[config.mk]
export PLATFORM = ihp-sg13g2
export DESIGN_NAME = matriz_carregador
export DESIGN_NICKNAME = d
export VERILOG_FILES = /design/src/rtl/matriz_pkg.sv /design/src/rtl/matriz_carregador.sv
export SDC_FILE = /design/constraint.sdc
export NUM_CORES = 1
export LEC_CHECK = 0
export ABC_AREA = 1
export BUFFER_PORTS_ARGS = -buffer_cell sg13g2_buf_2
export CAP_MARGIN = 10
export CORE_UTILIZATION = 45
export DETAILED_ROUTE_END_ITERATION = 6
export HOLD_SLACK_MARGIN = 0.15
export PLACE_DENSITY_LB_ADDON = 0.05
export SLEW_MARGIN = 20
export SYNTH_ARGS = -nofsm -noshare
export SYNTH_HDL_FRONTEND = slang
export SYNTH_SLANG_ARGS = --single-unit
[constraint.sdc]
create_clock -name clock -period 5.6 [get_ports clock]
set_clock_uncertainty 0.05 [all_clocks]
set_input_delay 0.56 -clock clock [delete_from_list [all_inputs] [get_ports clock]]
set_output_delay 0.56 -clock clock [all_outputs]
set_load 0.02 [all_outputs]
[src/rtl/matriz_pkg.sv]
// Shared definitions for the packed-matrix interface between the loader and
// the determinant/operation engines.
package matriz_pkg;

  localparam int MAX_DIM = 5;
  localparam int ELEM_W  = 8;
  localparam int MAT_W   = MAX_DIM * MAX_DIM * ELEM_W;
  localparam int TAM_MIN = 2;
  localparam int TAM_MAX = 5;

  typedef enum logic [1:0] {
    IDLE,
    LOAD,
    HOLD
  } estado_t;

  // Bit offset of element (row,col) in the packed bus; the stride stays at
  // MAX_DIM regardless of N so that consumers can index it statically.
  function automatic logic [7:0] slot_offset(input logic [2:0] row, input logic [2:0] col);
    logic [7:0] idx;
    idx = 8'd5 * {5'd0, row} + {5'd0, col};
    return idx << 3;
  endfunction

endpackage

[src/rtl/matriz_carregador.sv]
// Byte-serial loader: assembles N x N signed elements into the packed matrix
// bus and holds it until the consumer acknowledges.
module matriz_carregador #(
  parameter int MAX_DIM = 5,
  parameter int ELEM_W  = 8
) (
  input  logic                                clock,
  input  logic                                reset,
  input  logic                                cfg_valid,
  input  logic [7:0]                          cfg_tamanho,
  output logic                                cfg_ready,
  input  logic                                elem_valid,
  input  logic [ELEM_W-1:0]                   elem_data,
  output logic                                elem_ready,
  input  logic                                cancel,
  output logic [MAX_DIM*MAX_DIM*ELEM_W-1:0]   matriz,
  output logic [7:0]                          tamanho,
  output logic                                matriz_valid,
  input  logic                                matriz_ack,
  output logic                                erro
);
  import matriz_pkg::*;

  estado_t    estado, estado_nx;
  logic [7:0] n_reg;
  logic [2:0] row, col;
  logic [2:0] n_ult;
  logic       tam_ok;
  logic       xfer;
  logic       fim;

  // Full 8-bit compare so no upper-bit aliasing can sneak a size through.
  assign tam_ok = (cfg_tamanho >= 8'(TAM_MIN)) && (cfg_tamanho <= 8'(TAM_MAX));
  assign n_ult  = n_reg[2:0] - 3'd1;
  assign xfer   = (estado == LOAD) && elem_valid && !cancel;
  assign fim    = (row == n_ult) && (col == n_ult);

  assign cfg_ready    = (estado == IDLE);
  assign elem_ready   = (estado == LOAD);
  assign matriz_valid = (estado == HOLD);
  assign tamanho      = (estado == HOLD) ? n_reg : 8'd0;

  always_ff @(posedge clock or posedge reset) begin
    if (reset) estado <= IDLE;
    else       estado <= estado_nx;
  end

  always_comb begin
    estado_nx = estado;
    case (estado)
      IDLE: if (cfg_valid && tam_ok) estado_nx = LOAD;
      LOAD: begin
        if (cancel)                 estado_nx = IDLE;
        else if (elem_valid && fim) estado_nx = HOLD;
      end
      HOLD: if (matriz_ack) estado_nx = IDLE;
      default: estado_nx = IDLE;
    endcase
  end

  always_ff @(posedge clock or posedge reset) begin
    if (reset) begin
      n_reg  <= 8'd0;
      row    <= 3'd0;
      col    <= 3'd0;
      matriz <= '0;
      erro   <= 1'b0;
    end else begin
      erro <= (estado == IDLE) && cfg_valid && !tam_ok;
      if ((estado == IDLE) && cfg_valid && tam_ok) begin
        n_reg  <= cfg_tamanho;
        row    <= 3'd0;
        col    <= 3'd0;
        matriz <= '0;
      end
      if (xfer) begin
        matriz[slot_offset(row, col) +: ELEM_W] <= elem_data;
        if (col == n_ult) begin
          col <= 3'd0;
          row <= row + 3'd1;
        end else begin
          col <= col + 3'd1;
        end
      end
    end
  end

endmodule

==> results of run 1 <==
-- layout make-up --
| cell class | instances | share of cell area [%] |
|---|---|---|
| clock inverters | 1 | 0.0239 |
| flip-flops and latches | 217 | 46.7 |
| inverters | 70 | 1.68 |
| multi-input cells | 859 | 32.2 |
| clock buffers | 34 | 6.30 |
| repair buffers | 350 | 13.0 |
-- worst max-delay path, stage by stage (launching register included) --
cell and delay [ps]:
sg13g2_dfrbpq_1 260, sg13g2_nand2_1 140, sg13g2_o21ai_1 180, sg13g2_a21oi_2 130, sg13g2_xnor2_1 310, sg13g2_nor2_2 130, sg13g2_nand2_1 60, sg13g2_nand2_2 50
sg13g2_nor2_1 370, sg13g2_buf_1 280, sg13g2_nand2_2 120, sg13g2_buf_1 160, sg13g2_buf_1 150, sg13g2_o21ai_1 100
-- Yosys cell counts, drive strengths merged, types with 2 or more instances --
master / instances
nand2: 323
dfrbpq: 217
nor2b: 157
o21ai: 134
nand3: 117
buf: 76
inv: 70
nor2: 61
nor3: 18
xnor2: 16
nand2b: 8
a21oi: 7
nand4: 7
mux2: 3
nor4: 2
xor2: 2
-- stage by stage --
stage	util [%]	area [um^2]	instances	hold slack, ps
after floorplan	-	19200	1222	204
after global placement	50.7	21300	1496	216
after detailed placement	50.7	21300	1496	219
after CTS	54.1	22700	1531	228
after global routing	54.1	22700	1531	240
final	54.1	22700	1531	224
-- cells by family after synthesis --
| family | share of synthesized area (%) |
|---|---|
| multiplexers | 0.284 |
| flip-flops | 55.5 |
| XOR/XNOR | 1.36 |
| buffers and inverters | 6.27 |
| AND/OR/NAND/NOR | 29.8 |
| AO/OA/AOI/OAI | 6.76 |
-- layer usage --
metal | vias up | global-route usage, % | routed length [um] | part of all wire (%)
Metal1 | 4691 | - | - | -
Metal2 | 4304 | 24.9 | 24000 | 50
Metal3 | 119 | 18.1 | 22900 | 48
Metal4 | 2 | 0.0675 | 754 | 1.6
Metal5 | - | 0 | 26 | 0.055
-- path summary, 6_finish.rpt --
kind,end,depth (start not counted),slack (ps),from
worst max-delay path,matriz[136],13,2960,col[0]
max in group asynchronous,n_reg[5],8,3640,reset
min in group asynchronous,matriz[129],2,580,reset
worst min register to register,n_reg[4],2,220,n_reg[4]
worst max register to register,matriz[136],13,2960,col[0]
worst min-delay path,n_reg[4],2,220,n_reg[4]
-- power breakdown --
part | internal (W) | switching, W
registers | 0.00221 | 0.0000373
clock network | 0.000814 | 0.000462
logic | 0.000149 | 0.000334
==> results, run 1 <==
- After clock tree synthesis, the clock-pin slew on the worst setup and hold paths is approximately 30 ps.
- Setup repair after global routing left no endpoint under its margin.
- The number of clock sinks is 217.
- The minimum setup slack after placement is between 3000 and 4000 ps.
- The signed area change from the synthesized netlist to the final layout is 18.7%.
- The pin slew with the least headroom to its limit is 663 ps.
- Cells with a size suffix above 1 make up roughly a fifth of the layout.
- By area the synthesized netlist is led by sg13g2_dfrbpq_1 55%, sg13g2_nand2_1 12%, sg13g2_nor2b_1 7.4%.
- After global routing the overflow that remains totals 0.
- The later-pin clock latency in the skew report is a little over 300 ps.
- The completed layout was analyzed and its total power is around 0.004 W.
- The floorplan step defined a core boundary enclosing between 0.04 and 0.05 mm^2.
- The path class of the tightest hold or removal check is reg2reg.
- The flip-flop count of the largest register, all copies and words added is 200.
- Max-cap violations in this run came to 0.
- The cell count after synthesis is around 1200.
- The area of all sequential standard cells is approximately 0.011 mm^2.
- Each instance of the synthesized netlist takes up on average roughly 16 um^2.
- The routed layout has roughly 9100 vias.
- Headroom to the max-slew limit came out at between 70% and 80%.
- The number of nets handed over by synthesis was approximately 1200.
- The cell at the root of the clock tree is sg13g2_buf_8.
- Clock tree synthesis inserted a total of 33 buffers.
- The overall die area is slightly below 0.06 mm^2.
- The dominant synthesized flop cell is sg13g2_dfrbpq_1.
- The analysis attributes to cell leakage a power of 1320 nW.
- In this run the tool buffered the top-level ports with approximately 230 buffer cells.
- The final count of pins violating max slew was 0.
- In the routed layout, each cell is associated on average with a via count of between 5 and 6.
- The most frequent standard cell in the layout excluding fill and tap cells is sg13g2_nand2_1.
- The average routed wire per standard cell is just over 30 um.
- The starting density of the core is between 40% and 50%.
- After routing, the total negative slack on setup checks comes to 0 ps.
- In this run the biggest area consumer among cell types represents about 55% of the synthesized area.
- Entering global routing, the biggest net connects 9 pins.
- The Yosys warning count is 1.
- The critical path is of the reg2reg type.
- The endpoint type of the worst setup path is a flip-flop.
- The number of antenna violations at the first check in global routing is 0.
- For this design the ratio of total power to cell area is between 150 and 200 mW/mm^2.
- The I/O pin total is 234.
- The final setup violation count is 0.
- Across every metal layer, demand over resource in global routing totals a little over a tenth.
- Summing all multi-input logic gate instances after layout gives between 0.007 and 0.008 mm^2.
- The post-CTS repair timing setup buffer count is 0.
- The clock passes through at most 3 buffers.
- For this run, the detailed router's first-pass iteration total came to 5.
- The detailed router's first-iteration violation count is ~500.
- The top cell types in the final layout, fill and taps aside, are 305 x sg13g2_nand2_1, 234 x sg13g2_buf_2, 217 x sg13g2_dfrbpq_1.
- The total standard cell area after synthesis is 0.0192 mm^2.
- Counting flops and latches in the post-synthesis netlist gives around 220.
- The TritonCTS clock tree is done.
- The leading area contributor after synthesis is sg13g2_dfrbpq_1.
- The startpoint type of the worst setup path is a flip-flop.
- Sequential elements use roughly 55% of the synthesized area.
- For the finished layout, the period the worst path requires is 2640 ps.
- The final number of hold-violating endpoints is 0.
- The via count of the first global-routing pass is ~9400.
- The number of diodes is 0.
- The number of cells upsized or downsized after cts is 0.
- The number of inserted filler cells in the final layout is ~2400.
- The placed wire-length estimate is between 30000 and 40000 um.
- The global-route wire length before repair is approximately 71000 um.
- The number of levels in the clock H-tree is 2.
- After synthesis, the netlist uses 27 different library cells.
- Across all setup checks in the final design, the least slack found is roughly 3000 ps.
- In this run the horizontal extent of the chip is between 200 and 250 um.
- The data required time of the critical path is between 5000 and 6000 ps.
- From bottom edge to top edge, the die measures 241 um.
- The flow ran to the end, and the final reports show no timing, DRC or antenna violations.
- The final wirelength is 47700 um.
- For this design, the CTS-stage hold fixing added 0 buffers.
- After layout, the worst path uses between 40% and 50% of the clock period.
- The number of max-fanout violations in the final report is 0.
- Timing would allow up to about 380 MHz.
- The number of standard-cell rows in the floorplan is 54.
- The number of nets in the layout is 1553.
- The top fanout value on the critical path is 8.
- In this run the remaining antenna-violating nets after routing total 0.
- The placer congestion estimate is 0.546.
- Across the VDD grid, the largest voltage drop is slightly above 8 mV.
- After detailed routing, the number of remaining DRC violations is 0.
- Data arrives at the worst endpoint at approximately 2800 ps.
- The number of tap cells added at floorplan is 0.
(Power assumes the default switching activity.)
==> run 2: changes to the inputs <==
Clock period 5.6 ns to 2.7 ns, I/O delays scaled along.
==> results, run 2 (synthesis gave the netlist of run 1 again) <==
- The starting density of the core is about 46%.
- The most frequent standard cell in the layout excluding fill and tap cells is sg13g2_nand2_1.
- Dividing the detail-routed wire length by the instance count gives between 30 and 40 um.
- The most used routing layer in global routing is Metal2.
- The via count of the first global-routing pass came to about 9500.
- The number of inserted filler cells in the final layout is around 2400.
- The die is 241 um wide.
- The floorplan has 54 rows.
- STA classifies the critical path startpoint as a flip-flop.
- The number of nets in the layout is between 1500 and 2000.
- The largest net degree at the start of global routing is 9.
- In the global route stage, Metal2 resource usage came out at between 20% and 30%.
- In this run switching power makes up just over 20% of total power.
- For this design the static power due to leakage is approximately 1300 nW.
- During placement, the flow inserted port buffers numbering approximately 230.
- Timing would allow up to about 420 MHz.
- The tree built by TritonCTS fans out to around 220 sinks.
- In the final timing run, aggregate negative setup slack is 0 ps.
- The final count of pins violating max slew is 0.
- The final critical delay including setup and external delays is about 2400 ps.
- The path type of the worst min-delay path is in2reg.
- The final wirelength is approximately 48000 um.
- In this run the tightest slew margin relative to its limit is approximately 77%.
- Setup violations remaining at the end of the flow were counted as 0.
- Setup repair after global routing left no endpoint under its margin.
- For this design the ratio of total power to cell area is around 360 mW/mm^2.
- In this run the power spent charging and discharging nets is between 0.0015 and 0.002 W.
- The detailed router's first-iteration violation count is roughly 450.
- The floorplan die height is approximately 240 um.
- For the pin with the worst max-slew slack, the measured transition is approximately 570 ps.
- The number of tap cells added at floorplan is 0.
- The global-route wire length before repair is between 70000 and 80000 um.
- The clock-pin transition on the worst setup and hold timing paths is approximately 30 ps.
- Across all hold checks on the routed design, the worst slack comes to roughly 180 ps.
- The top fanout value on the critical path is 7.
- Compared with the post-synthesis result, the final layout area differs by 20.4%.
- The Metal4 demand-to-capacity share in global routing is less than 1%.
- The number of antenna violations at the first check in global routing came to 0.
- The placer congestion estimate is around 0.54.
- After clock tree synthesis, the setup repair step added 0 buffers.
- The Metal2 routed wirelength after detailed routing is ~24000 um.
- For this run, design rule violations remaining after detail routing come to 0.
- The final number of hold-violating endpoints is 0.
- The internal power component is 0.00659 W.
- The share of total power in sequential cells is 56.1%.
- After floorplanning, the core was sized to cover roughly 0.042 mm^2.
- The area of all sequential standard cells is between 0.01 and 0.015 mm^2.
- The run finished with clean final reports.
- Combinational logic burns 12.2% of the power.
- In the detailed route, the total length drawn on Metal3 is 22500 um.
- TritonCTS built the clock tree.
- The overall die area is 0.0582 mm^2.
- The critical path is of the reg2reg type.
- The endpoint type of the worst setup path is a flip-flop.
- Global routing used roughly 18% of the available Metal3 tracks.
- The total Metal4 wirelength after detailed routing is roughly 800 um.
- In this run the deepest clock path goes through 3 buffers.
- The cell at the root of the clock tree is sg13g2_buf_8.
- The share of total power dissipated in the clock network is a little under a third.
- The area taken by multi-input logic gates is about 0.0073 mm^2.
- The H-tree was split into 2 levels.
- The count of vias placed by the detailed router is between 9000 and 10000.
- The data required time of the critical path is ~2800 ps.
- Global routing used 10.6% of the available tracks across all layers.
- The total clock buffers created by CTS is 33.
- The endpoint arrival time on the critical path is 2510 ps.
- The total global routing overflow is 0.
- The I/O pin total is between 200 and 250.
- The number of nets with antenna violations after detailed routing is 0.
- The number of detailed-routing iterations run before antenna repair is 5.
- The number of max-fanout violations in the final report is 0.
- Using the TritonRoute via totals, the vias-per-cell ratio works out to 5.84.
- Dividing the final minimum period by the clock period gives 88.7%.
- The register with the most flip-flops in the layout has 200 of them.
- For the worst-skew pair, the clock arrives at the later sink with an insertion delay of just over 300 ps.
- The maximum vdd ir drop is approximately 5 mV.
- Detailed placement finished with a half-perimeter wire length of between 30000 and 40000 um.
- Cells fill a little over half of the core in the end.
- The number of diodes is 0.
- Max-cap violations in this run came to 0.
- The fraction of layout cells with a size suffix above 1 is about a fifth.
- In the layout the commonest cells are 305 x sg13g2_nand2_1, 240 x sg13g2_buf_2, 217 x sg13g2_dfrbpq_1.
==> run 2: worst paths after layout <==
check | from | to | slack, ps | depth (start not counted)
min in group asynchronous | reset | matriz[108] | 200 | 2
worst max-delay path | col[0] | matriz[183] | 300 | 12
worst min-delay path | elem_data[7] | matriz[151] | 180 | 3
worst max register to register | col[0] | matriz[183] | 300 | 12
worst min register to register | n_reg[6] | n_reg[6] | 220 | 2
max in group asynchronous | reset | matriz[184] | 1510 | 6
==> run 2: area by class of cell <==
class / count / area share, %
clock buffers: 34 / 6.21
clock inverters: 1 / 0.0236
inverters: 70 / 1.67
multi-input cells: 859 / 31.8
flip-flops and latches: 217 / 46.1
repair buffers: 379 / 14.2
==> run 2: repair_timing <==
action	4_1_cts	5_1_grt
resized for setup	0	0
endpoints found under the setup margin	0	0
endpoints found under the hold margin	10	0
hold buffers	11	0
==> run 2: power groups by stage <==
stage	clock network, W	registers [W]	logic, W
3_5_place_dp	0	0.00470	0.00100
6_report	0.00264	0.00466	0.00101
4_1_cts	0.00264	0.00466	0.00102
5_1_grt	0.00275	0.00468	0.00112
3_3_place_gp	0	0.00470	0.000990
2_1_floorplan	0	0.00477	0.000588
==> run 2: per-stage QoR <==
step                instances  area, um^2  total power, W  setup WS [ps]
CTS                      1560       23100         0.00832            311
floorplan                1222       19200         0.00536            309
global route             1560       23100         0.00855            124
global placement         1514       21400         0.00569            467
finish                   1560       23100         0.00831            304
detailed placement       1514       21400         0.00570            316
==> run 2: worst max-delay path, cell delays in order, from the launching register on <==
cell,delay (ps)
sg13g2_dfrbpq_1,240
sg13g2_nand2_1,130
sg13g2_o21ai_1,220
sg13g2_a21oi_2,150
sg13g2_xnor2_1,200
sg13g2_nand2_1,170
sg13g2_nand2_1,80
sg13g2_nand2_2,60
sg13g2_nor2_1,260
sg13g2_buf_1,270
sg13g2_inv_2,130
sg13g2_buf_1,170
sg13g2_o21ai_1,120
==> run 2: metal layers <==
layer	share of wire [%]	vias to the layer above
Metal5	0	-
Metal4	1.6	0
Metal3	47	110
Metal2	51	4233
Metal1	-	4766
==> run 3: changes to the inputs <==
Settings changed: CORE_ASPECT_RATIO from default to 1.25.
Clock period 2.7 ns to 2.79 ns, I/O delays scaled along.
==> results, run 3 (synthesis gave the netlist of run 1 again) <==
- The flow ran to the end, and the final reports show no timing, DRC or antenna violations.
- The largest net degree at the start of global routing is 9.
- The starting density of the core is a little under half.
- In this run, post-CTS repair resized a total of 0 instances.
- The tightest hold path in the finished design has a slack of approximately 170 ps.
- The final critical delay including setup and external delays is 2450 ps.
- The first global-routing pass estimated around 69000 um of wire.
- The congestion estimate from routability-driven global placement came to around 0.55.
- The floorplan step defined a core boundary enclosing 0.0417 mm^2.
- For this run, the detailed router's first-pass iteration total came to 4.
- The most frequent standard cell in the layout excluding fill and tap cells is sg13g2_nand2_1.
- The detailed router put a total of between 20000 and 25000 um of wire on Metal2.
- Global routing used just over 10% of the available tracks across all layers.
- The maximum buffer depth of the clock tree is 3.
- The data required time of the critical path is between 2000 and 3000 ps.
- The final layout contains roughly 1600 nets.
- After floorplanning, the core was divided into 60 placement rows.
- The signed area change from the synthesized netlist to the final layout is 20.3%.
- The final number of hold-violating endpoints was 0.
- The finished layout holds approximately 1600 standard cells, fillers aside.
- The fraction of layout cells with a size suffix above 1 is between 10% and 20%.
- The overall die area is 0.0583 mm^2.
- The standby leakage power is between 1000 and 1500 nW.
- The setup total negative slack is 0 ps.
- For the pin with the worst max-slew slack, the measured transition is 417 ps.
- The count of vias placed by the detailed router is just over 9000.
- The source of the worst register-to-register timing path is col[0].
- The average routed wire per standard cell is about 30 um.
- The sum of Metal3 wire segment lengths after detailed routing is 21600 um.
- Post-CTS timing repair inserted 0 buffers for setup.
- Setup violations remaining at the end of the flow were counted as 0.
- The number of antenna violations at the first check in global routing is 0.
- For this floorplan the total number of well-tap instances is 0.
- The startpoint of the lowest-slack hold path is cancel.
- The detail-routed via count per cell is approximately 5.9.
- The placed wire-length estimate is approximately 37000 um.
- The detailed router's first-iteration violation count is 493.
- STA classifies the critical path startpoint as a flip-flop.
- TritonCTS built the clock tree.
- The flip-flop count of the largest register, all copies and words added is 200.
- Setup repair after global routing left no endpoint under its margin.
- The length in cells of the worst reg-to-reg path is 13.
- Summed over all layers, the routed wires come to ~47000 um.
- The number of buffers inserted by hold repair at cts is 10.
- The number of I/O port buffers is between 200 and 250.
- The endpoint arrival time on the critical path is roughly 2600 ps.
- The final count of pins violating max slew is 0.
- The clock-pin transition on the worst setup and hold timing paths is ~30 ps.
- From bottom edge to top edge, the die measures between 200 and 300 um.
- The number of diodes is 0.
- The power per cell area is around 350 mW/mm^2.
- The worst slew margin relative to its limit is a little over four fifths.
- In this run the worst path has a maximum fanout of 8.
- The worst path uses between 80% and 90% of the clock period.
- Summed over all layers, the global routing overflow is 0.
- The most critical setup path has its startpoint at col[0].
- Once placement completed, the tool counted placed cells totaling 1510.
- The tool flagged a number of max-cap violations equal to 0.
- The path type of the worst min-delay path is in2reg.
- The cell at the root of the clock tree is sg13g2_buf_8.
- The highest attainable clock frequency is approximately 410 MHz.
- The number of clock sinks is 217.
- Clock latency on the worst-skew pair, taken at its later pin, is about 300 ps.
- The worst setup path is captured at a flip-flop.
- The number of inserted filler cells in the final layout is 2381.
- The H-tree was split into 2 levels.
- The critical path is of the reg2reg type.
- The worst hold path was traced through 4 stages.
- The number of nets with antenna violations after detailed routing is 0.
- The via count of the first global-routing pass is roughly 9400.
- The maximum vdd ir drop is ~6.8 mV.
- The width of the die is 220 um.
- The total Metal4 wirelength after detailed routing is around 950 um.
- The number of max-fanout violations in the final report came to 0.
- The library cells used most frequently in the layout, excluding fill and tap cells, are 305 x sg13g2_nand2_1, 241 x sg13g2_buf_2, 217 x sg13g2_dfrbpq_1.
- The count of unresolved DRC violations after routing is 0.
- The total clock buffers created by CTS is 33.
- The I/O pin total is around 230.
==> run 3: cell count changes in the layout (fill, tap and decap cells not counted), sizes merged <==
cell / change
buf: -4
==> run 3: worst max-delay path: stages (launching register included) <==
cell	delay (ps)
sg13g2_dfrbpq_1	240
sg13g2_nand2_1	130
sg13g2_o21ai_1	200
sg13g2_nand2_1	130
sg13g2_nand2_1	160
sg13g2_nand2b_1	140
sg13g2_nand2_1	60
sg13g2_nand2_1	210
sg13g2_buf_1	190
sg13g2_inv_1	70
sg13g2_buf_1	180
sg13g2_buf_1	220
sg13g2_nand3_1	200
sg13g2_o21ai_1	140
==> run 3: per-layer routing <==
| layer | share of wire, % | vias up | track usage, % |
|---|---|---|---|
| Metal5 | 0 | - | 0 |
| Metal2 | 52 | 4304 | 25.4 |
| Metal1 | - | 4765 | - |
| Metal3 | 46 | 148 | 17.0 |
| Metal4 | 2.0 | 0 | 0 |
==> run 3: final timing paths <==
kind	endpoint	slack [ps]
max	matriz[55]	340
min	estado[0]	170
max reg2reg	matriz[55]	340
min reg2reg	n_reg[5]	220
max in group asynchronous	matriz[171]	1570
min in group asynchronous	matriz[6]	230
==> run 3: final cells by class <==
cell class	instances	area (um^2)	share of cell area, %
clock inverters	1	5.44	0.0236
repair buffers	375	3270	14.2
inverters	70	385	1.67
multi-input cells	859	7320	31.8
flip-flops and latches	217	10600	46.1
clock buffers	34	1430	6.22
==> run 3: through the flow <==
step	instance area (um^2)	utilization [%]	power (W)	setup slack, ps
after detailed placement	21400	51.4	0.00551	388
after CTS	23000	55.2	0.00804	401
after global placement	21400	51.4	0.00550	433
after floorplan	19200	-	0.00518	390
after global routing	23100	55.3	0.00826	127
final	23100	55.3	0.00802	343
==> run 3: report_power, final <==
group | internal, W | switching (W) | total, W
registers | 0.00444 | 0.0000792 | 0.00452
clock network | 0.00163 | 0.000900 | 0.00253
logic | 0.000308 | 0.000662 | 0.000970
total | 0.00638 | 0.00164 | 0.00802
